This run uses the IHP SG13G2 PDK with a modified .lib file. The gates' delay, capacitance and power values were changed, so the results differ from those of the original IHP SG13G2. The other PDK files (.lef, .gds, wire RC) are unchanged.

### src/rtl/calc_pkg.sv
// Shared calculator definitions: operator encodings, response status codes
// and the dispatch controller state encoding.
package calc_pkg;

    localparam logic [2:0] OP_ADD = 3'b001;
    localparam logic [2:0] OP_SUB = 3'b010;
    localparam logic [2:0] OP_MUL = 3'b100;

    typedef enum logic [1:0] {
        ST_OK       = 2'b00,
        ST_OVERFLOW = 2'b01,
        ST_BAD_OP   = 2'b10,
        ST_TIMEOUT  = 2'b11
    } status_t;

    typedef enum logic [1:0] {
        S_IDLE,
        S_ISSUE,
        S_WAIT,
        S_RESP
    } disp_state_t;

    // Only the three one-hot encodings are legal operators
    function automatic logic is_valid_op(input logic [2:0] op);
        return (op == OP_ADD) || (op == OP_SUB) || (op == OP_MUL);
    endfunction

endpackage

### src/rtl/alu_dispatch_if.sv
// Bundle of request, response and arithmetic-unit signals around alu_dispatch.
// The slave modport is the controller's view; master is the surrounding system.
interface alu_dispatch_if #(
    parameter int WIDTH = 16
);
    logic             req_valid;
    logic             req_ready;
    logic [2:0]       req_op;
    logic [WIDTH-1:0] req_a;
    logic [WIDTH-1:0] req_b;

    logic [WIDTH-1:0] add_in1;
    logic [WIDTH-1:0] add_in2;
    logic             add_sub;
    logic             add_start;
    logic [WIDTH-1:0] add_out;
    logic             add_finish;

    logic [WIDTH-1:0] mul_in1;
    logic [WIDTH-1:0] mul_in2;
    logic             mul_start;
    logic [WIDTH-1:0] mul_out;
    logic             mul_finish;

    logic             rsp_valid;
    logic             rsp_ready;
    logic [WIDTH-1:0] rsp_result;
    logic [1:0]       rsp_status;
    logic             busy;

    modport slave (
        input  req_valid, req_op, req_a, req_b,
        input  add_out, add_finish, mul_out, mul_finish, rsp_ready,
        output req_ready, add_in1, add_in2, add_sub, add_start,
        output mul_in1, mul_in2, mul_start,
        output rsp_valid, rsp_result, rsp_status, busy
    );

    modport master (
        output req_valid, req_op, req_a, req_b,
        output add_out, add_finish, mul_out, mul_finish, rsp_ready,
        input  req_ready, add_in1, add_in2, add_sub, add_start,
        input  mul_in1, mul_in2, mul_start,
        input  rsp_valid, rsp_result, rsp_status, busy
    );

endinterface

### src/rtl/add_ovf_detect.sv
// Two's-complement overflow detector for an adder/subtractor result.
// Purely combinational so it can be shared with other accumulating blocks.
module add_ovf_detect #(
    parameter int WIDTH = 16
) (
    input  logic [WIDTH-1:0] a,
    input  logic [WIDTH-1:0] b,
    input  logic [WIDTH-1:0] r,
    input  logic             sub,
    output logic             ovf
);

    logic sign_a;
    logic sign_b;
    logic sign_r;

    assign sign_a = a[WIDTH-1];
    assign sign_b = b[WIDTH-1];
    assign sign_r = r[WIDTH-1];

    // Subtraction flips the effective sign of b
    assign ovf = sub ? ((sign_a != sign_b) && (sign_r != sign_a))
                     : ((sign_a == sign_b) && (sign_r != sign_a));

endmodule

### src/rtl/alu_dispatch.sv
// Dispatch controller: accepts one operation, starts the selected arithmetic
// unit, waits for its finish with a timeout and returns result plus status.
module alu_dispatch
    import calc_pkg::*;
#(
    parameter int WIDTH   = 16,
    parameter int TIMEOUT = 255
) (
    input logic         clk,
    input logic         nRST,
    alu_dispatch_if.slave bus
);

    localparam int CNT_W = $clog2(TIMEOUT + 1);

    disp_state_t      state;
    disp_state_t      state_next;
    logic [2:0]       op_reg;
    logic [WIDTH-1:0] a_reg;
    logic [WIDTH-1:0] b_reg;
    logic [CNT_W-1:0] wait_cnt;
    logic [WIDTH-1:0] result_reg;
    status_t          status_reg;
    logic             rsp_valid_reg;
    logic             add_start_reg;
    logic             mul_start_reg;
    logic             add_sub_reg;
    logic [WIDTH-1:0] add_in1_reg;
    logic [WIDTH-1:0] add_in2_reg;
    logic [WIDTH-1:0] mul_in1_reg;
    logic [WIDTH-1:0] mul_in2_reg;

    logic accept;
    logic unit_finish;
    logic timed_out;
    logic ovf;
    logic is_sub;

    assign is_sub = (op_reg == OP_SUB);

    add_ovf_detect #(.WIDTH(WIDTH)) u_ovf (
        .a   (a_reg),
        .b   (b_reg),
        .r   (bus.add_out),
        .sub (is_sub),
        .ovf (ovf)
    );

    always_ff @(posedge clk) begin
        if (nRST) state <= S_IDLE;
        else      state <= state_next;
    end

    // Only the finish of the unit that was started is ever looked at
    always_comb begin
        state_next  = state;
        accept      = 1'b0;
        unit_finish = 1'b0;
        timed_out   = 1'b0;
        unique case (state)
            S_IDLE: begin
                if (bus.req_valid && bus.req_ready) begin
                    accept     = 1'b1;
                    state_next = is_valid_op(bus.req_op) ? S_ISSUE : S_RESP;
                end
            end
            S_ISSUE: state_next = S_WAIT;
            S_WAIT: begin
                unit_finish = (op_reg == OP_MUL) ? bus.mul_finish : bus.add_finish;
                if (unit_finish) begin
                    state_next = S_RESP;
                end else if (wait_cnt == CNT_W'(TIMEOUT - 1)) begin
                    timed_out  = 1'b1;
                    state_next = S_RESP;
                end
            end
            S_RESP: begin
                if (bus.rsp_ready) state_next = S_IDLE;
            end
            default: state_next = S_IDLE;
        endcase
    end

    // Unit operand registers only change when that unit is selected
    always_ff @(posedge clk) begin
        if (nRST) begin
            op_reg        <= '0;
            a_reg         <= '0;
            b_reg         <= '0;
            wait_cnt      <= '0;
            result_reg    <= '0;
            status_reg    <= ST_OK;
            rsp_valid_reg <= 1'b0;
            add_start_reg <= 1'b0;
            mul_start_reg <= 1'b0;
            add_sub_reg   <= 1'b0;
            add_in1_reg   <= '0;
            add_in2_reg   <= '0;
            mul_in1_reg   <= '0;
            mul_in2_reg   <= '0;
        end else begin
            add_start_reg <= 1'b0;
            mul_start_reg <= 1'b0;
            if (accept) begin
                op_reg <= bus.req_op;
                a_reg  <= bus.req_a;
                b_reg  <= bus.req_b;
                if (!is_valid_op(bus.req_op)) begin
                    result_reg    <= '0;
                    status_reg    <= ST_BAD_OP;
                    rsp_valid_reg <= 1'b1;
                end else if (bus.req_op == OP_MUL) begin
                    mul_start_reg <= 1'b1;
                    mul_in1_reg   <= bus.req_a;
                    mul_in2_reg   <= bus.req_b;
                end else begin
                    add_start_reg <= 1'b1;
                    add_sub_reg   <= (bus.req_op == OP_SUB);
                    add_in1_reg   <= bus.req_a;
                    add_in2_reg   <= bus.req_b;
                end
            end
            if (state == S_ISSUE) wait_cnt <= '0;
            if (state == S_WAIT) begin
                if (unit_finish) begin
                    result_reg    <= (op_reg == OP_MUL) ? bus.mul_out : bus.add_out;
                    status_reg    <= ((op_reg != OP_MUL) && ovf) ? ST_OVERFLOW : ST_OK;
                    rsp_valid_reg <= 1'b1;
                end else if (timed_out) begin
                    result_reg    <= '0;
                    status_reg    <= ST_TIMEOUT;
                    rsp_valid_reg <= 1'b1;
                end else begin
                    wait_cnt <= wait_cnt + 1'b1;
                end
            end
            if ((state == S_RESP) && bus.rsp_ready) rsp_valid_reg <= 1'b0;
        end
    end

    assign bus.req_ready  = (state == S_IDLE) && !nRST;
    assign bus.busy       = (state != S_IDLE);
    assign bus.rsp_valid  = rsp_valid_reg;
    assign bus.rsp_result = result_reg;
    assign bus.rsp_status = status_reg;
    assign bus.add_start  = add_start_reg;
    assign bus.mul_start  = mul_start_reg;
    assign bus.add_sub    = add_sub_reg;
    assign bus.add_in1    = add_in1_reg;
    assign bus.add_in2    = add_in2_reg;
    assign bus.mul_in1    = mul_in1_reg;
    assign bus.mul_in2    = mul_in2_reg;

endmodule

### src/flat_wrapper.sv
// flat-port wrapper written by rule: the top's interface ports become plain ports
module alu_dispatch_flat import calc_pkg::*;
#(
    parameter int WIDTH   = 16,
    parameter int TIMEOUT = 255
)
  (clk, nRST, bus_req_valid, bus_req_op, bus_req_a, bus_req_b, bus_add_out, bus_add_finish, bus_mul_out, bus_mul_finish, bus_rsp_ready, bus_req_ready, bus_add_in1, bus_add_in2, bus_add_sub, bus_add_start, bus_mul_in1, bus_mul_in2, bus_mul_start, bus_rsp_valid, bus_rsp_result, bus_rsp_status, bus_busy);
  alu_dispatch_if #(.WIDTH(WIDTH)) bus_i ();
  input logic clk;
  input logic nRST;
  input wire logic [$bits(bus_i.req_valid)-1:0] bus_req_valid;
  input wire logic [$bits(bus_i.req_op)-1:0] bus_req_op;
  input wire logic [$bits(bus_i.req_a)-1:0] bus_req_a;
  input wire logic [$bits(bus_i.req_b)-1:0] bus_req_b;
  input wire logic [$bits(bus_i.add_out)-1:0] bus_add_out;
  input wire logic [$bits(bus_i.add_finish)-1:0] bus_add_finish;
  input wire logic [$bits(bus_i.mul_out)-1:0] bus_mul_out;
  input wire logic [$bits(bus_i.mul_finish)-1:0] bus_mul_finish;
  input wire logic [$bits(bus_i.rsp_ready)-1:0] bus_rsp_ready;
  output wire logic [$bits(bus_i.req_ready)-1:0] bus_req_ready;
  output wire logic [$bits(bus_i.add_in1)-1:0] bus_add_in1;
  output wire logic [$bits(bus_i.add_in2)-1:0] bus_add_in2;
  output wire logic [$bits(bus_i.add_sub)-1:0] bus_add_sub;
  output wire logic [$bits(bus_i.add_start)-1:0] bus_add_start;
  output wire logic [$bits(bus_i.mul_in1)-1:0] bus_mul_in1;
  output wire logic [$bits(bus_i.mul_in2)-1:0] bus_mul_in2;
  output wire logic [$bits(bus_i.mul_start)-1:0] bus_mul_start;
  output wire logic [$bits(bus_i.rsp_valid)-1:0] bus_rsp_valid;
  output wire logic [$bits(bus_i.rsp_result)-1:0] bus_rsp_result;
  output wire logic [$bits(bus_i.rsp_status)-1:0] bus_rsp_status;
  output wire logic [$bits(bus_i.busy)-1:0] bus_busy;
  assign bus_i.req_valid = bus_req_valid;
  assign bus_i.req_op = bus_req_op;
  assign bus_i.req_a = bus_req_a;
  assign bus_i.req_b = bus_req_b;
  assign bus_i.add_out = bus_add_out;
  assign bus_i.add_finish = bus_add_finish;
  assign bus_i.mul_out = bus_mul_out;
  assign bus_i.mul_finish = bus_mul_finish;
  assign bus_i.rsp_ready = bus_rsp_ready;
  assign bus_req_ready = bus_i.req_ready;
  assign bus_add_in1 = bus_i.add_in1;
  assign bus_add_in2 = bus_i.add_in2;
  assign bus_add_sub = bus_i.add_sub;
  assign bus_add_start = bus_i.add_start;
  assign bus_mul_in1 = bus_i.mul_in1;
  assign bus_mul_in2 = bus_i.mul_in2;
  assign bus_mul_start = bus_i.mul_start;
  assign bus_rsp_valid = bus_i.rsp_valid;
  assign bus_rsp_result = bus_i.rsp_result;
  assign bus_rsp_status = bus_i.rsp_status;
  assign bus_busy = bus_i.busy;
  alu_dispatch #(.WIDTH(WIDTH), .TIMEOUT(TIMEOUT)) u_core (.clk(clk), .nRST(nRST), .bus(bus_i));
endmodule
### config.mk
export PLATFORM = ihp-sg13g2
export DESIGN_NAME = alu_dispatch_flat
export DESIGN_NICKNAME = d
export VERILOG_FILES = /design/src/rtl/calc_pkg.sv /design/src/rtl/alu_dispatch_if.sv /design/src/rtl/add_ovf_detect.sv /design/src/rtl/alu_dispatch.sv /design/src/flat_wrapper.sv
export SDC_FILE = /design/constraint.sdc
export NUM_CORES = 1
export LEC_CHECK = 0
export BUFFER_PORTS_ARGS = -buffer_cell sg13g2_buf_2
export CAP_MARGIN = 5
export CORE_MARGIN = 22
export CORE_UTILIZATION = 50
export CTS_CLUSTER_SIZE = 8
export DETAILED_ROUTE_END_ITERATION = 10
export LIB_FILES = /design/modified/sg13g2_stdcell_typ_1p20V_25C.lib
export PLACE_DENSITY_LB_ADDON = 0.08
export SYNTH_ARGS = -nofsm -noshare
export SYNTH_HDL_FRONTEND = slang
export SYNTH_SLANG_ARGS = --single-unit
### constraint.sdc
create_clock -name clk -period 2.7 [get_ports clk]
set_input_delay 0.27 -clock clk [delete_from_list [all_inputs] [get_ports clk]]
set_output_delay 0.27 -clock clk [all_outputs]
set_load 0.02 [all_outputs]
### ihp-sg13g2_excerpts/config.mk
# Excerpt of ihp-sg13g2/config.mk
# A value set with ?= is a default, which the design's own settings replace.
export DONT_USE_CELLS += \
sg13g2_lgcp_1 \
sg13g2_sighold \
sg13g2_slgcp_1 \
sg13g2_dfrbp_2
export IO_PLACER_V ?= Metal2
export IO_PLACER_H ?= Metal3
export CORE_MARGIN ?= 17.5
export PLACE_DENSITY ?= 0.65
export MIN_ROUTING_LAYER    ?= Metal2
export MAX_ROUTING_LAYER    ?= Metal5
### ihp-sg13g2_excerpts/tech.lef
# Excerpt of ihp-sg13g2/lef/sg13g2_tech.lef
LAYER Metal2
  TYPE ROUTING ;
  DIRECTION VERTICAL ;
  PITCH 0.48 ;
  WIDTH 0.20 ;
END Metal2
LAYER Metal3
  TYPE ROUTING ;
  DIRECTION HORIZONTAL ;
  PITCH 0.42 ;
  WIDTH 0.20 ;
END Metal3
LAYER Metal4
  TYPE ROUTING ;
  DIRECTION VERTICAL ;
  PITCH 0.48 ;
  WIDTH 0.20 ;
END Metal4
LAYER Metal5
  TYPE ROUTING ;
  DIRECTION HORIZONTAL ;
  PITCH 0.42 ;
  WIDTH 0.20 ;
END Metal5
# Excerpt of ihp-sg13g2/lef/sg13g2_stdcell.lef
SITE CoreSite
  CLASS CORE ;
  SIZE 0.48 BY 3.78 ;
END CoreSite
### ihp-sg13g2_excerpts/setRC.tcl
# Excerpt of ihp-sg13g2/setRC.tcl
# kohm/um and pF/um, for estimates until the routed wires are extracted.
set_layer_rc -layer Metal2 -resistance 2.53519E-03 -capacitance 1.69121E-04
set_layer_rc -layer Metal3 -resistance 1.54329E-03 -capacitance 1.82832E-04
set_layer_rc -layer Metal4 -resistance 6.31424E-04 -capacitance 1.66454E-04
set_layer_rc -layer Metal5 -resistance 6.84051E-04 -capacitance 8.57431E-05
set_wire_rc -signal -resistance 2.07259E-03 -capacitance 1.73072E-04
set_wire_rc -clock -resistance 2.48603E-03 -capacitance 1.44812E-04
### ihp-sg13g2_excerpts/modified/cells.lib
/* modified .lib: these are not the original PDK's values */
/* Excerpt of the modified library that the flow read. It holds, for a selection of cell families,
   the type with the most total area after synthesis of run 1. Some cells of the worst setup path
   after layout of run 1 are included. Delay tables are given for some arcs of that path, cut to the
   rows and columns near its slews and loads. The other tables are samples, cut to their first index
   points. Other cells, attributes and tables are omitted. */
/* /design/modified/sg13g2_stdcell_typ_1p20V_25C.lib (modified) */
library (sg13g2_stdcell_typ_1p20V_25C) {
  delay_model : table_lookup;
  capacitive_load_unit (1,pf);
  leakage_power_unit : "1pW";
  time_unit : "1ns";
  voltage_unit : "1V";
  input_threshold_pct_fall : 50;
  input_threshold_pct_rise : 50;
  nom_voltage : 1.2;
  output_threshold_pct_fall : 50;
  output_threshold_pct_rise : 50;
  slew_lower_threshold_pct_fall : 20;
  slew_lower_threshold_pct_rise : 20;
  slew_upper_threshold_pct_fall : 80;
  slew_upper_threshold_pct_rise : 80;
  power_lut_template (POWER_7x7ds1) {
    variable_1 : input_transition_time;
    variable_2 : total_output_net_capacitance;
  }
  lu_table_template (TIMING_DELAY_7x7ds1) {
    variable_1 : input_net_transition;
    variable_2 : total_output_net_capacitance;
  }
  power_lut_template (passive_POWER_7x1ds1) {
    variable_1 : input_transition_time;
  }
  cell (sg13g2_a21oi_1) {
    area : 9.072;
    cell_leakage_power : 66.3967;
    pin (Y) {
      direction : "output";
      function : "!((A1*A2)+B1)";
      timing () {
        related_pin : "A1";
        timing_sense : negative_unate;
        timing_type : combinational;
        cell_rise (TIMING_DELAY_7x7ds1) {
          index_1 ("0.0186, 0.0966");
          index_2 ("0.001, 0.0234");
          values ( \
            "0.03659, 0.139388", \
            "0.0566653, 0.164706" \
          );
        }
      }
      internal_power () {
        related_pin : "B1";
        rise_power (POWER_7x7ds1) {
          index_1 ("0.0186, 0.0966, 0.174");
          index_2 ("0.001, 0.0234, 0.039");
          values ( \
            "0.00257959, 0.00309428, 0.0030468", \
            "0.00251122, 0.00280801, 0.00286326", \
            "0.00268836, 0.00271996, 0.0027884" \
          );
        }
      }
    }
    pin (A1) {
      direction : "input";
      capacitance : 0.00259197;
      rise_capacitance : 0.00256789;
      fall_capacitance : 0.00261605;
    }
    pin (A2) {
      direction : "input";
      capacitance : 0.00262256;
      rise_capacitance : 0.00266241;
      fall_capacitance : 0.00258272;
    }
    pin (B1) {
      direction : "input";
      capacitance : 0.00247533;
      rise_capacitance : 0.00253597;
      fall_capacitance : 0.0024147;
    }
  }
  cell (sg13g2_and2_1) {
    area : 9.072;
    cell_leakage_power : 94.9509;
    pin (X) {
      direction : "output";
      function : "(A*B)";
      timing () {
        related_pin : "B";
        timing_sense : positive_unate;
        timing_type : combinational;
        cell_rise (TIMING_DELAY_7x7ds1) {
          index_1 ("0.0186, 0.0966, 0.174, 0.3294");
          index_2 ("0.001, 0.0234, 0.039");
          values ( \
            "0.061652, 0.121545, 0.159468", \
            "0.0885503, 0.14913, 0.187102", \
            "0.106888, 0.16851, 0.206532", \
            "0.13334, 0.197158, 0.235111" \
          );
        }
      }
    }
    pin (A) {
      direction : "input";
      capacitance : 0.00241543;
      rise_capacitance : 0.00241715;
      fall_capacitance : 0.0024137;
    }
    pin (B) {
      direction : "input";
      capacitance : 0.00240931;
      rise_capacitance : 0.00246002;
      fall_capacitance : 0.0023586;
    }
  }
  cell (sg13g2_buf_1) {
    area : 7.2576;
    cell_leakage_power : 68.3965;
    pin (X) {
      direction : "output";
      function : "A";
      timing () {
        related_pin : "A";
        timing_sense : positive_unate;
        timing_type : combinational;
        cell_rise (TIMING_DELAY_7x7ds1) {
          index_1 ("0.0186, 0.0966");
          index_2 ("0.0234, 0.039");
          values ( \
            "0.0876394, 0.120757", \
            "0.113413, 0.146585" \
          );
        }
      }
    }
    pin (A) {
      direction : "input";
      capacitance : 0.00169754;
      rise_capacitance : 0.00171955;
      fall_capacitance : 0.00167554;
    }
  }
  cell (sg13g2_dfrbpq_1) {
    area : 48.9888;
    cell_leakage_power : 587.093;
    pin (Q) {
      direction : "output";
      function : "IQ";
      timing () {
        related_pin : "CLK";
        timing_sense : non_unate;
        timing_type : rising_edge;
        cell_fall (TIMING_DELAY_7x7ds1) {
          index_1 ("0.0186, 0.0966");
          index_2 ("0.001, 0.0234");
          values ( \
            "0.112628, 0.152656", \
            "0.140083, 0.180203" \
          );
        }
      }
    }
    pin (CLK) {
      direction : "input";
      capacitance : 0.00199417;
      rise_capacitance : 0.00213793;
      fall_capacitance : 0.00182645;
      internal_power () {
        rise_power (passive_POWER_7x1ds1) {
          index_1 ("0.0186, 0.0966");
          values ( \
            "0.0086165, 0.00831519" \
          );
        }
      }
    }
    pin (D) {
      direction : "input";
      capacitance : 0.00102213;
      rise_capacitance : 0.00101486;
      fall_capacitance : 0.0010294;
    }
    pin (RESET_B) {
      direction : "input";
      capacitance : 0.0036624;
      rise_capacitance : 0.00366954;
      fall_capacitance : 0.00365643;
    }
    ff (IQ,IQN) {
      clear : "RESET_B'";
      clocked_on : "CLK";
      next_state : "D";
    }
  }
  cell (sg13g2_inv_1) {
    area : 5.4432;
    cell_leakage_power : 73.0837;
    pin (Y) {
      direction : "output";
      function : "!(A)";
    }
    pin (A) {
      direction : "input";
      capacitance : 0.00192119;
      rise_capacitance : 0.00195586;
      fall_capacitance : 0.00188653;
    }
  }
  cell (sg13g2_inv_4) {
    area : 10.8864;
    pin (Y) {
      direction : "output";
      function : "!(A)";
      timing () {
        related_pin : "A";
        timing_sense : negative_unate;
        timing_type : combinational;
        cell_rise (TIMING_DELAY_7x7ds1) {
          index_1 ("0.0966, 0.174, 0.3294");
          index_2 ("0.001, 0.0936, 0.156");
          values ( \
            "0.0288914, 0.117946, 0.159876", \
            "0.0353129, 0.149116, 0.196086", \
            "0.0427377, 0.197339, 0.2565" \
          );
        }
      }
    }
    pin (A) {
      direction : "input";
      capacitance : 0.00751814;
      rise_capacitance : 0.00765294;
      fall_capacitance : 0.00738327;
    }
  }
  cell (sg13g2_mux2_1) {
    area : 18.144;
    cell_leakage_power : 167.511;
    pin (X) {
      direction : "output";
      function : "(!S*A0)+(S*A1)";
      timing () {
        related_pin : "A0";
        timing_sense : positive_unate;
        timing_type : combinational;
        cell_rise (TIMING_DELAY_7x7ds1) {
          index_1 ("0.0186, 0.0966, 0.174");
          index_2 ("0.001, 0.0234, 0.039");
          values ( \
            "0.0987584, 0.187037, 0.242526", \
            "0.143152, 0.231846, 0.287456", \
            "0.173361, 0.263172, 0.31896" \
          );
        }
      }
    }
    pin (A0) {
      direction : "input";
      capacitance : 0.00191858;
      rise_capacitance : 0.00194788;
      fall_capacitance : 0.00188928;
    }
    pin (A1) {
      direction : "input";
      capacitance : 0.00199038;
      rise_capacitance : 0.00201956;
      fall_capacitance : 0.0019612;
    }
    pin (S) {
      direction : "input";
      capacitance : 0.00348471;
      rise_capacitance : 0.00351665;
      fall_capacitance : 0.00345278;
    }
  }
  cell (sg13g2_nand2_1) {
    area : 7.2576;
    cell_leakage_power : 66.6214;
    pin (Y) {
      direction : "output";
      function : "!(A*B)";
      timing () {
        related_pin : "B";
        timing_sense : negative_unate;
        timing_type : combinational;
        cell_fall (TIMING_DELAY_7x7ds1) {
          index_1 ("0.0186, 0.0966");
          index_2 ("0.001, 0.0234, 0.039");
          values ( \
            "0.0266463, 0.097413, 0.145813", \
            "0.0453677, 0.125446, 0.174441" \
          );
        }
      }
      internal_power () {
        related_pin : "B";
        rise_power (POWER_7x7ds1) {
          index_1 ("0.0186, 0.0966, 0.174");
          index_2 ("0.001, 0.0234");
          values ( \
            "0.00184142, 0.0019807", \
            "0.00169741, 0.0018522", \
            "0.00180724, 0.00179398" \
          );
        }
      }
    }
    pin (A) {
      direction : "input";
      capacitance : 0.00259734;
      rise_capacitance : 0.00263488;
      fall_capacitance : 0.0025598;
    }
    pin (B) {
      direction : "input";
      capacitance : 0.00268031;
      rise_capacitance : 0.00278643;
      fall_capacitance : 0.00257418;
    }
  }
  cell (sg13g2_nor2_1) {
    area : 7.2576;
    cell_leakage_power : 53.071;
    pin (Y) {
      direction : "output";
      function : "!(A+B)";
    }
    pin (A) {
      direction : "input";
      capacitance : 0.00215888;
      rise_capacitance : 0.00213865;
      fall_capacitance : 0.00217912;
    }
    pin (B) {
      direction : "input";
      capacitance : 0.00207253;
      rise_capacitance : 0.00212487;
      fall_capacitance : 0.00202019;
    }
  }
  cell (sg13g2_nor3_2) {
    area : 16.3296;
    pin (Y) {
      direction : "output";
      function : "!(A+B+C)";
      timing () {
        related_pin : "B";
        timing_sense : negative_unate;
        timing_type : combinational;
        cell_rise (TIMING_DELAY_7x7ds1) {
          index_1 ("0.0186, 0.0966");
          index_2 ("0.001, 0.0468, 0.078");
          values ( \
            "0.078284, 0.325968, 0.49204", \
            "0.107985, 0.36117, 0.527899" \
          );
        }
      }
    }
    pin (A) {
      direction : "input";
      capacitance : 0.00408938;
      rise_capacitance : 0.00404268;
      fall_capacitance : 0.00413608;
    }
    pin (B) {
      direction : "input";
      capacitance : 0.00408378;
      rise_capacitance : 0.00408261;
      fall_capacitance : 0.00408494;
    }
    pin (C) {
      direction : "input";
      capacitance : 0.00395601;
      rise_capacitance : 0.00407764;
      fall_capacitance : 0.00383438;
    }
  }
  cell (sg13g2_o21ai_1) {
    area : 9.072;
    cell_leakage_power : 120.308;
    pin (Y) {
      direction : "output";
      function : "!((A1+A2)*B1)";
      timing () {
        related_pin : "A1";
        timing_sense : negative_unate;
        timing_type : combinational;
        cell_rise (TIMING_DELAY_7x7ds1) {
          index_1 ("0.0186, 0.0966, 0.174");
          index_2 ("0.001, 0.0234");
          values ( \
            "0.0581521, 0.194555", \
            "0.082953, 0.222748", \
            "0.0990791, 0.246876" \
          );
        }
      }
    }
    pin (A1) {
      direction : "input";
      capacitance : 0.0023938;
      rise_capacitance : 0.00245957;
      fall_capacitance : 0.00232803;
    }
    pin (A2) {
      direction : "input";
      capacitance : 0.00237183;
      rise_capacitance : 0.00250455;
      fall_capacitance : 0.0022391;
    }
    pin (B1) {
      direction : "input";
      capacitance : 0.00227884;
      rise_capacitance : 0.00234273;
      fall_capacitance : 0.00221494;
    }
  }
  cell (sg13g2_or3_2) {
    area : 14.5152;
    cell_leakage_power : 103.935;
    pin (X) {
      direction : "output";
      function : "(A+B+C)";
      timing () {
        related_pin : "A";
        timing_sense : positive_unate;
        timing_type : combinational;
        cell_rise (TIMING_DELAY_7x7ds1) {
          index_1 ("0.0186, 0.0966, 0.174");
          index_2 ("0.001, 0.0468, 0.078");
          values ( \
            "0.0841496, 0.167382, 0.21702", \
            "0.133617, 0.217648, 0.267142", \
            "0.169058, 0.255381, 0.304732" \
          );
        }
      }
    }
    pin (A) {
      direction : "input";
      capacitance : 0.00240469;
      rise_capacitance : 0.0024124;
      fall_capacitance : 0.00239697;
    }
    pin (B) {
      direction : "input";
      capacitance : 0.00234503;
      rise_capacitance : 0.00237739;
      fall_capacitance : 0.00231268;
    }
    pin (C) {
      direction : "input";
      capacitance : 0.00222894;
      rise_capacitance : 0.00232035;
      fall_capacitance : 0.00213753;
    }
  }
  cell (sg13g2_tiehi) {
    area : 7.2576;
    cell_leakage_power : 38.3236;
    pin (L_HI) {
      direction : "output";
      function : "1";
    }
  }
  cell (sg13g2_xor2_1) {
    area : 14.5152;
    cell_leakage_power : 218.084;
    pin (X) {
      direction : "output";
      function : "(A^B)";
      timing () {
        related_pin : "A";
        timing_sense : non_unate;
        timing_type : combinational;
        cell_rise (TIMING_DELAY_7x7ds1) {
          index_1 ("0.0186, 0.0966, 0.174");
          index_2 ("0.001, 0.0234");
          values ( \
            "0.060488, 0.196387", \
            "0.0899598, 0.23048", \
            "0.107996, 0.259179" \
          );
        }
      }
    }
    pin (A) {
      direction : "input";
      capacitance : 0.00482603;
      rise_capacitance : 0.00488347;
      fall_capacitance : 0.00476858;
    }
    pin (B) {
      direction : "input";
      capacitance : 0.00431391;
      rise_capacitance : 0.00438209;
      fall_capacitance : 0.00424574;
    }
  }
}
The following results are with the modified .lib, not the original.
== Use of the excerpt's cells after synthesis of run 1 ==
Cells by type
  dfrbpq_1: number 101, area of all instances 4947.9 um^2
  nand2_1: number 156, area of all instances 1132.2 um^2
  a21oi_1: number 79, area of all instances 716.7 um^2
  mux2_1: number 18, area of all instances 326.6 um^2
  o21ai_1: number 26, area of all instances 235.9 um^2
  buf_1: number 18, area of all instances 130.6 um^2
  inv_1: number 23, area of all instances 125.2 um^2
  nor2_1: number 11, area of all instances 79.8 um^2
  and2_1: number 6, area of all instances 54.4 um^2
  nor3_2: number 2, area of all instances 32.7 um^2
  or3_2: number 2, area of all instances 29.0 um^2
  xor2_1: number 2, area of all instances 29.0 um^2
  inv_4: number 2, area of all instances 21.8 um^2
  tiehi: number 1, area of all instances 7.3 um^2
  types not in the excerpt (21): number 67, area of all instances 769.3 um^2
  total: number 514, area of all instances 8638.3 um^2

== Cell delays on the worst setup path of the routed design of run 1 ==
With extracted wires. A load is pins plus wire; the timer also models wire resistance, so a delay can differ from the table's value at that load.
Launch
  path kind: register to register
  launch clock arrival: 0.2154 ns
Arcs
  dfrbpq_1: arc CLK -> Q, transitions rise -> fall, input wire delay 0.0000 ns, slew at the input 0.0219 ns, fanout 2, load 0.0061 pF, cell delay 0.1229 ns, output arrival 0.3383 ns
  buf_1: arc A -> X, transitions fall -> fall, input wire delay 0.0001 ns, slew at the input 0.0206 ns, fanout 8, load 0.0381 pF, cell delay 0.1075 ns, output arrival 0.4458 ns
  nor3_2: arc B -> Y, transitions fall -> rise, input wire delay 0.0003 ns, slew at the input 0.0934 ns, fanout 3, load 0.0126 pF, cell delay 0.1707 ns, output arrival 0.6168 ns
  and2_1: arc B -> X, transitions rise -> rise, input wire delay 0.0002 ns, slew at the input 0.1397 ns, fanout 7, load 0.0275 pF, cell delay 0.1698 ns, output arrival 0.7867 ns
  nand3_1: arc B -> Y, transitions rise -> fall, input wire delay 0.0004 ns, slew at the input 0.1042 ns, fanout 8, load 0.0321 pF, cell delay 0.2114 ns, output arrival 0.9985 ns
  inv_4: arc A -> Y, transitions fall -> rise, input wire delay 0.0005 ns, slew at the input 0.2125 ns, fanout 7, load 0.0328 pF, cell delay 0.0796 ns, output arrival 1.0786 ns
  buf_1: arc A -> X, transitions rise -> rise, input wire delay 0.0005 ns, slew at the input 0.0658 ns, fanout 6, load 0.0235 pF, cell delay 0.1033 ns, output arrival 1.1824 ns
  buf_1: arc A -> X, transitions rise -> rise, input wire delay 0.0002 ns, slew at the input 0.0777 ns, fanout 6, load 0.0239 pF, cell delay 0.1079 ns, output arrival 1.2905 ns
  nand2_1: arc B -> Y, transitions rise -> fall, input wire delay 0.0004 ns, slew at the input 0.0788 ns, fanout 1, load 0.0041 pF, cell delay 0.0517 ns, output arrival 1.3427 ns
  a21oi_1: arc A1 -> Y, transitions fall -> rise, input wire delay 0.0000 ns, slew at the input 0.0308 ns, fanout 1, load 0.0055 pF, cell delay 0.0607 ns, output arrival 1.4034 ns
At the end point
  data arrival time: 1.4034 ns
  required time: 2.8251 ns
  path slack: 1.4217 ns

The following results are with the modified .lib, not the original.
==> run_results.csv, run 1 <==
group,metric,value,unit
sta,fin_skew,0.00301,ns
sta,drv_fanout,1,
sta,rsz0062_at_grt,"no",
power,powerDensity,221,nW/um^2
critical_path,worst-setup-path-type,"reg2reg",
clock_tree,cts_made_buffers,17,
synth,yosysSeqAreaShare,57.3,%
clock_tree,max-clock-path-buffers,2,
min_path,min_to,"u_core.wait_cnt[0]$_SDFF_PP0_",
clock_tree,clk_latency,0.22,ns
min_path,hold_depth,2,
global_routing,metal3_usage,12.0,%
sta,slew_headroom,89.0,%
critical_path,reg2reg_from,"u_core.state[1]$_SDFFE_PP0P_",
final_layout,antennaDiodeCount,0,
synth,synth_area_leader_cell,"dfrbpq_1",
critical_path,r2r_setup_slack,1.42,ns
die,core_area,16800,sq um
global_routing,grt_most_used_layer,"Metal2",
die,rows,34,
final_layout,area_delta_synth_final,29.7,%
global_routing,use_metal4,0,%
sta,hold_violations,0,
die,tap_cells,0,
synth,synth_warnings,1,
critical_path,cp.required,2.83,ns
sta,worstMarginPinSlew,0.275,ns
power,finalPower,0.00248,W
synth,synth_area_leaders,"dfrbpq_1 57%, nand2_1 13%, a21oi_1 8.3%, mux2_1 3.8%, o21ai_1 2.7%",
critical_path,reg2reg_depth,9,
critical_path,slowest_stage,"nand3_1",
synth,synth_top_area_share,57.3,%
min_path,hold_path.startpoint,"nRST",
die,die_area,30800,sq um
final_layout,fin_util,66.5,%
run_status,violations,"fanout limit",
die,die_h,175,microns
placed_design,gp_congestion,0.568,
global_routing,use_metal2,21.9,%
synth,syn_avg_cell_area,16.8,sq um
placed_design,numPortBuffers,160,
synth,synth_cell_types,35,
global_routing,antenna_found_initial,0,
synth,netlist_area,8640,sq um
clock_tree,cts_setup_buffers,0,
min_path,hp-class,"in2reg",
power,leakage,289,nW
critical_path,slowest_delay,0.21,ns
die,io_pins,161,
critical_path,crit_fanout,8,
final_layout,layout-drive-gt1-share,24.5,%
synth,synthFlopType,"dfrbpq_1",
route,drt_iter0_drc,199,
sta,period_share,47.3,%
route,postRouteAntennaNets,0,
sta,setup_viol,0,
global_routing,grt_max_degree,17,
final_layout,layout_commonest_cell,"buf_2",
critical_path,startpoint_type,"flip-flop",
placed_design,place_ws,1.37,ns
power,vdd_drop_max,3.24,mV
global_routing,grt_pass1_wl,28500,microns
critical_path,cp-end-kind,"flip-flop",
critical_path,rr_endpoint,"u_core.bus.add_in2[0]$_SDFFE_PP0P_",
route,drcViolationCount,0,
route,viasPerCell,5.12,
die,die_w,175,microns
clock_tree,cts_tree,"built",
sta,fin_crit,1.28,ns
route,wire_per_inst,23.1,microns
clock_tree,clk_pin_slew,0.02,ns
final_layout,final_cell_mix,"171 x buf_2, 156 x nand2_1, 101 x dfrbpq_1, 101 x tiehi, 79 x a21oi_1",
route,dr_total_vias,4117,
final_layout,finish.instance_area,11200,sq um
critical_path,worstPathCellList,"buf_1, nor3_2, and2_1, nand3_1, inv_4, buf_1, buf_1, nand2_1, a21oi_1",
die,start_util,51.3,%
synth,synth-seq-cells,101,
sta,fin_setup_tns,0,ns
route,first_pass_iters,4,
synth,syn_inst,514,
sta,slew_viol_final,0,
run,drv_cap,0,
clock_tree,ctsRootBufferMaster,"buf_4",
clock_tree,cts_resized,0,
final_layout,final_nets,868,
placed_design,place_area,10700,sq um
route,routed_wl,18600,microns
global_routing,overflow,0,
run_status,outcome,"complete, but fails checks",
global_routing,grt_pass1_vias,4274,
global_routing,grt_use_total,8.19,%
sta,fin_ws,1.42,ns
critical_path,worstPathArrival,1.40,ns
clock_tree,ctsHoldBuffers,0,
sta,fmax,0.782,GHz
clock_tree,clock-sinks,101,
critical_path,path_common_cell,"buf_1",
placed_design,dp_hpwl,15500,microns
clock_tree,cts_max_level,4,
[layout make-up]
class	instances	area [sq um]
fillers	884	5630
flip-flops and latches	101	4950
multi-input cells	350	3150
repair buffers	199	1730
tie cells	101	733
clock buffers	28	492
inverters	25	147
[critical path, delay by kind of cell (launching register included)]
kind	cells	cell delay [ns]
and+or+nand+nor	4	0.60
AOI/OAI and AO/OA	1	0.06
buffers and inverters	4	0.40
DFF	1	0.12
[through the flow]
stage / instances / hold WS [ns]
floorplan: 614 / 0.204
global placement: 776 / 0.199
detailed placement: 776 / 0.200
CTS: 804 / 0.161
global route: 804 / 0.154
finish: 804 / 0.170
[logic make-up after synthesis]
family | share of synthesized area (%)
buffers and inverters | 6.13
muxes | 3.78
AOI/OAI and AO/OA | 11.9
DFF | 57.3
xor gates and xnor gates | 0.504
and+or+nand+nor | 20.3
other | 0.0840
[cells in the mapped netlist (all sizes together) (2+ instances only)]
cell type / number
a21o: 3
a21oi: 80
and2: 6
buf: 37
dfrbpq: 101
inv: 25
mux2: 18
nand2: 156
nand2b: 7
nand3: 9
nand3b: 3
nand4: 3
nor2: 11
nor2b: 4
nor3: 7
nor4: 3
o21ai: 26
or2: 3
or3: 4
xor2: 2
[power by group]
group / internal [W] / switching [W]
logic: 0.0000694 / 0.000119
clock network: 0.000359 / 0.000294
registers: 0.00162 / 0.0000115
total: 0.00205 / 0.000425
[worst max-delay path by stage]
stage                                  startpoint                                    to  cells after the start
detailed placement                           nRST    u_core.bus.add_in2[0]$_SDFFE_PP0P_                      9
CTS                 u_core.wait_cnt[3]$_SDFF_PP0_  u_core.bus.rsp_result[14]$_SDFF_PP0_                      7
floorplan                                    nRST    u_core.bus.mul_in1[0]$_SDFFE_PP0P_                     10
global placement    u_core.wait_cnt[3]$_SDFF_PP0_  u_core.bus.rsp_result[14]$_SDFF_PP0_                      7
finish               u_core.state[1]$_SDFFE_PP0P_    u_core.bus.add_in2[0]$_SDFFE_PP0P_                      9
global route        u_core.wait_cnt[3]$_SDFF_PP0_  u_core.bus.rsp_result[12]$_SDFF_PP0_                      7
[routing by layer]
| layer | wire length [microns] | part of all wire [%] |
|---|---|---|
| Metal2 | 10600 | 57 |
| Metal3 | 7580 | 41 |
| Metal4 | 380 | 2.0 |
| Metal5 | 0 | 0 |
No activity file was read; power rests on OpenSTA's default activity.
==> inputs of run 2 (changes only) <==
Clock period 2.7 ns to 1.23 ns, I/O delays scaled along.
The following results are with the modified .lib, not the original.
==> run 2 against run 1 <==
  * The flow still finishes with violations (fanout limit)
  * Power grew 120%
  * Cell count up 0.87%
  * Setup slack got worse by 1.3 ns
  * Fmax increased by 20%
  * Critical path depth fell by 4
  * Register-to-register slack lost 1.3 ns
  * Sequential power up 120%
  * Via count increased by 1.1%
  * Non-clock buffer count is 7 higher
  * Critical endpoint is now u_core.wait_cnt[7]$_SDFF_PP0_
  * Largest cell class unchanged
==> run_results.csv, run 2 (same netlist as run 1, synthesis figures left out) <==
group,metric,value,unit
run_status,outcome,"complete, but fails checks",
run_status,violations,"fanout limit",
route,drcViolationCount,0,
critical_path,slowest_stage,"or3_2",
placed_design,place_ws,0.172,ns
critical_path,slowest_delay,0.22,ns
placed_design,gp_congestion,0.575,
sta,worstMarginPinSlew,0.231,ns
final_layout,layout-drive-gt1-share,24.4,%
final_layout,final_cell_mix,"172 x buf_2, 156 x nand2_1, 101 x dfrbpq_1, 101 x tiehi, 79 x a21oi_1",
final_layout,finish.instance_area,11300,sq um
min_path,hp-class,"in2reg",
placed_design,dp_cells,783,
power,vdd_drop_max,9.20,mV
clock_tree,cts_setup_buffers,0,
power,switchingPower,0.000938,W
die,rows,34,
clock_tree,max-clock-path-buffers,2,
sta,rsz0062_at_grt,"no",
power,switching_share,17.2,%
critical_path,cp-end-kind,"flip-flop",
placed_design,numPortBuffers,160,
min_path,hold_path.startpoint,"bus_req_b[13]",
global_routing,grt_use_total,8.36,%
route,dr_total_vias,4161,
final_layout,antennaDiodeCount,0,
clock_tree,cts_max_level,4,
sta,hold_violations,0,
final_layout,final_nets,875,
global_routing,grt_pass1_wl,29100,microns
global_routing,antenna_found_initial,0,
global_routing,grt_pass1_vias,4337,
critical_path,worstPathArrival,1.20,ns
final_layout,layout_commonest_cell,"buf_2",
clock_tree,clock-sinks,101,
clock_tree,ctsHoldBuffers,0,
sta,fin_ws,0.163,ns
sta,period_share,86.7,%
power,leakage,289,nW
die,start_util,51.3,%
route,first_pass_iters,4,
route,wire_per_inst,23.6,microns
clock_tree,cts_tree,"built",
sta,slew_viol_final,0,
power,powerDensity,484,nW/um^2
global_routing,grt_max_degree,17,
critical_path,startpoint_type,"flip-flop",
die,core_area,16800,sq um
route,postRouteAntennaNets,0,
power,clkPwrFrac,26.4,%
critical_path,worst-setup-path-type,"reg2reg",
critical_path,cp.required,1.36,ns
route,drt_iter0_drc,186,
sta,drv_fanout,1,
clock_tree,clk_latency,0.22,ns
power,seqPwrFrac,66.0,%
critical_path,crit_fanout,5,
final_layout,area_delta_synth_final,30.4,%
critical_path,worstPathCellList,"nand2b_1, o21ai_1, nand4_1, or3_2, mux2_1",
route,viasPerCell,5.13,
global_routing,overflow,0,
die,die_w,175,microns
power,p_comb_share,7.7,%
critical_path,reg2reg_from,"u_core.op_reg[0]$_SDFFE_PP0P_",
die,die_h,175,microns
sta,setup_viol,0,
die,io_pins,161,
sta,fin_skew,0.00505,ns
power,internal_power,0.00451,W
critical_path,worstSetupStartpoint,"u_core.op_reg[0]$_SDFFE_PP0P_",
run,drv_cap,0,
final_layout,instances_no_fill,811,
clock_tree,cts_resized,0,
sta,fin_setup_tns,0,ns
placed_design,place_area,10800,sq um
clock_tree,clk_pin_slew,0.02,ns
sta,fmax,0.938,GHz
clock_tree,ctsRootBufferMaster,"buf_4",
sta,slew_headroom,90.8,%
route,routed_wl,19100,microns
die,tap_cells,0,
clock_tree,cts_made_buffers,17,
die,die_area,30800,sq um
placed_design,dp_hpwl,16100,microns
sta,fin_crit,1.07,ns
==> run 2: cell count changes in the layout (fill, tap and decap cells not counted) <==
| cell | delta |
|---|---|
| buf_1 | +6 |
| buf_2 | +1 |
==> run 2: cell type report <==
class	instances	area, sq um
Clock buffer	28	492
Fill cell	866	5580
Inverter	25	147
Multi-Input combinational cell	350	3150
Sequential cell	101	4950
Tie cell	101	733
Timing Repair Buffer	206	1790
==> run 2: critical path, delay by kind of cell (launching register included) <==
family / cells / cell delay [ns]
compound gates: 1 / 0.18
mux: 1 / 0.17
simple gates: 3 / 0.47
flops: 1 / 0.15
==> run 2: path summary, 6_finish.rpt <==
check | endpoint | slack (ns) | cells past startpoint
hold / removal | u_core.bus.add_in2[13]$_SDFFE_PP0P_ | 0.03 | 3
setup reg to reg | u_core.wait_cnt[7]$_SDFF_PP0_ | 0.16 | 5
setup / recovery | u_core.wait_cnt[7]$_SDFF_PP0_ | 0.16 | 5
hold reg to reg | u_core.bus.add_in2[5]$_SDFFE_PP0P_ | 0.21 | 2
==> run 2: power groups by stage <==
stage / registers, W / clock network, W / logic (W)
6_report: 0.00359 / 0.00144 / 0.000418
5_1_grt: 0.00360 / 0.00158 / 0.000472
4_1_cts: 0.00359 / 0.00148 / 0.000415
3_5_place_dp: 0.00362 / 0 / 0.000413
3_3_place_gp: 0.00361 / 0 / 0.000405
2_1_floorplan: 0.00364 / 0 / 0.000220
==> run 2: layer usage <==
metal / wire length, microns / part of all wire (%) / vias to the layer above / GRT usage [%]
Metal5: 13 / 0.068 / - / 0
Metal4: 444 / 2.3 / 4 / 0
Metal3: 7690 / 40 / 85 / 12.2
Metal2: 11000 / 57 / 1821 / 22.5
Metal1: - / - / 2251 / -
==> run 2: metrics by stage <==
stage | total power, W | hold WS (ns) | utilization [%]
finish | 0.00544 | 0.0326 | 66.9
global route | 0.00565 | 0.0125 | 66.9
CTS | 0.00548 | 0.0218 | 66.9
detailed placement | 0.00403 | 0.203 | 63.9
global placement | 0.00402 | 0.199 | 63.9
floorplan | 0.00386 | 0.191 | -
==> inputs of run 3 (changes only) <==
==> constraint.sdc (replaced) <==
create_clock -name clk -period 1.23 [get_ports clk]
set_input_delay 0 -clock clk [delete_from_list [all_inputs] [get_ports clk]]
set_output_delay 0 -clock clk [all_outputs]
set_load 0.02 [all_outputs]
The following results are with the modified .lib, not the original.
==> run 3 against run 2 <==
  * The flow still finishes with violations (fanout limit)
  * Clock skew up 0.00062 ns
  * Sequential power about the same
  * Fmax down 1.1%
  * Cell count up 5.2%
  * Die area unchanged
  * Routed wire length up 3.4%
  * First-iteration DRC count down 2.2%
  * Core utilization up 3.9 points
  * Register-to-register slack about the same
  * Sequential share of layout area down 2.4 points
  * Global-route usage up 0.44 points
  * Critical path depth up 1
  * Largest cell class unchanged
  * Highest routed layer is now Metal4
==> run_results.csv, run 3 (same netlist as run 1, synthesis figures left out) <==
group,metric,value,unit
critical_path,worst-setup-path-type,"reg2reg",
critical_path,path_common_cell,"o21ai_1",
route,route.metal3.wl,7950,microns
final_layout,layout_commonest_cell,"buf_2",
sta,fin_skew,0.00567,ns
sta,fin_setup_tns,0,ns
route,wire_per_inst,23.2,microns
route,drcViolationCount,0,
route,dr_total_vias,4287,
clock_tree,cts_made_buffers,17,
die,rows,34,
sta,worstMarginPinSlew,0.216,ns
route,routed_wl,19800,microns
sta,drv_fanout,1,
final_layout,area_delta_synth_final,37.9,%
global_routing,grt_pass1_wl,30700,microns
power,powerDensity,464,nW/um^2
final_layout,instances_no_fill,853,
final_layout,layout-drive-gt1-share,23.3,%
critical_path,startpoint_type,"flip-flop",
route,drt_iter0_drc,182,
global_routing,grt_max_degree,17,
global_routing,antenna_found_initial,0,
clock_tree,cts_setup_buffers,0,
final_layout,fillers,805,
route,metal2Wirelength,11500,microns
clock_tree,cts_tree,"built",
final_layout,final_nets,917,
global_routing,overflow,0,
sta,period_share,87.7,%
die,die_w,175,microns
placed_design,dp_hpwl,16100,microns
critical_path,cp-end-kind,"flip-flop",
sta,slew_headroom,91.4,%
sta,setup_viol,0,
die,tap_cells,0,
critical_path,slowest_stage,"nor4_2",
clock_tree,clk_latency,0.22,ns
die,die_area,30800,sq um
run_status,violations,"fanout limit",
critical_path,slowest_delay,0.23,ns
die,io_pins,161,
final_layout,antennaDiodeCount,0,
placed_design,gp_congestion,0.568,
power,finalPower,0.00553,W
critical_path,cp.required,1.36,ns
final_layout,finish.instance_area,11900,sq um
sta,rsz0062_at_grt,"no",
clock_tree,max-clock-path-buffers,2,
die,core_area,16800,sq um
min_path,hp-class,"in2reg",
die,die_h,175,microns
sta,fmax,0.927,GHz
clock_tree,ctsHoldBuffers,38,
critical_path,crit_family,"simple AND/OR/NAND/NOR gates",
route,first_pass_iters,4,
critical_path,worstPathArrival,1.21,ns
global_routing,grt_use_total,8.80,%
clock_tree,cts_max_level,4,
placed_design,dp_cells,787,
power,leakage,273,nW
critical_path,worstPathCellList,"nand3_1, nor4_2, nor3_2, o21ai_1, buf_1, o21ai_1",
clock_tree,clock-sinks,101,
sta,hold_violations,0,
route,viasPerCell,5.03,
clock_tree,ctsRootBufferMaster,"buf_4",
critical_path,crit_fanout,7,
power,vdd_drop_max,16.7,mV
final_layout,final_cell_mix,"173 x buf_2, 156 x nand2_1, 101 x dfrbpq_1, 101 x tiehi, 79 x a21oi_1",
route,wl_metal4,271,microns
sta,slew_viol_final,0,
sta,fin_crit,1.08,ns
critical_path,path_buf_inv,1,
route,highest_layer,"Metal4",
run,drv_cap,0,
placed_design,place_area,10800,sq um
clock_tree,cts_resized,0,
die,start_util,51.3,%
placed_design,numPortBuffers,160,
global_routing,grt_pass1_vias,4587,
route,postRouteAntennaNets,0,
clock_tree,clk_pin_slew,0.02,ns
run_status,outcome,"complete, but fails checks",
-- run 3: cell types whose count changed in the layout (fill, tap and decap cells not counted), sizes merged --
cell and change:
dlygate4sd3 +38, buf +4
-- run 3: tightest hold or removal path, cell delays in order --
cell      delay [ns]
buf_2           0.05
nand2_1         0.03
nor4_1          0.04
a221oi_1        0.05
o21ai_1         0.05
-- run 3: final cells by class --
class	count	area, sq um	share of cell area, %
flip-flops and latches	101	4950	41.5
multi-input cells	350	3150	26.5
repair buffers	248	2440	20.5
tie cells	101	733	6.15
clock buffers	28	492	4.13
inverters	25	147	1.23
-- run 3: per-layer routing --
layer,global-route usage [%],vias to the layer above
Metal1,-,2330
Metal2,23.5,1912
Metal3,12.9,45
Metal4,0.0886,0
Metal5,0,-
-- run 3: worst paths after layout --
kind | from | end | slack (ns) | cells after the start
setup / recovery | u_core.wait_cnt[3]$_SDFF_PP0_ | u_core.bus.rsp_result[7]$_SDFF_PP0_ | 0.15 | 6
hold / removal | bus_add_out[15] | u_core.bus.rsp_status[0]$_SDFF_PP0_ | 0.02 | 5
setup reg to reg | u_core.wait_cnt[3]$_SDFF_PP0_ | u_core.bus.rsp_result[7]$_SDFF_PP0_ | 0.15 | 6
hold reg to reg | u_core.bus.rsp_status[0]$_SDFF_PP0_ | u_core.bus.rsp_status[0]$_SDFF_PP0_ | 0.20 | 2
-- run 3: power breakdown --
part	internal, W	switching [W]	total (W)
combinational	0.000200	0.000276	0.000476
clock	0.000788	0.000671	0.00146
sequential	0.00356	0.0000263	0.00359
total	0.00455	0.000974	0.00553
-- run 3: through the flow --
stage / setup slack (ns) / hold WS [ns] / util, %
finish: 0.152 / 0.0188 / 70.7
global placement: 0.181 / 0.126 / 64.1
CTS: 0.155 / 0.0103 / 70.7
global route: 0.0347 / 0.0122 / 70.7
floorplan: 0.276 / 0.0685 / -
detailed placement: 0.163 / 0.129 / 64.1
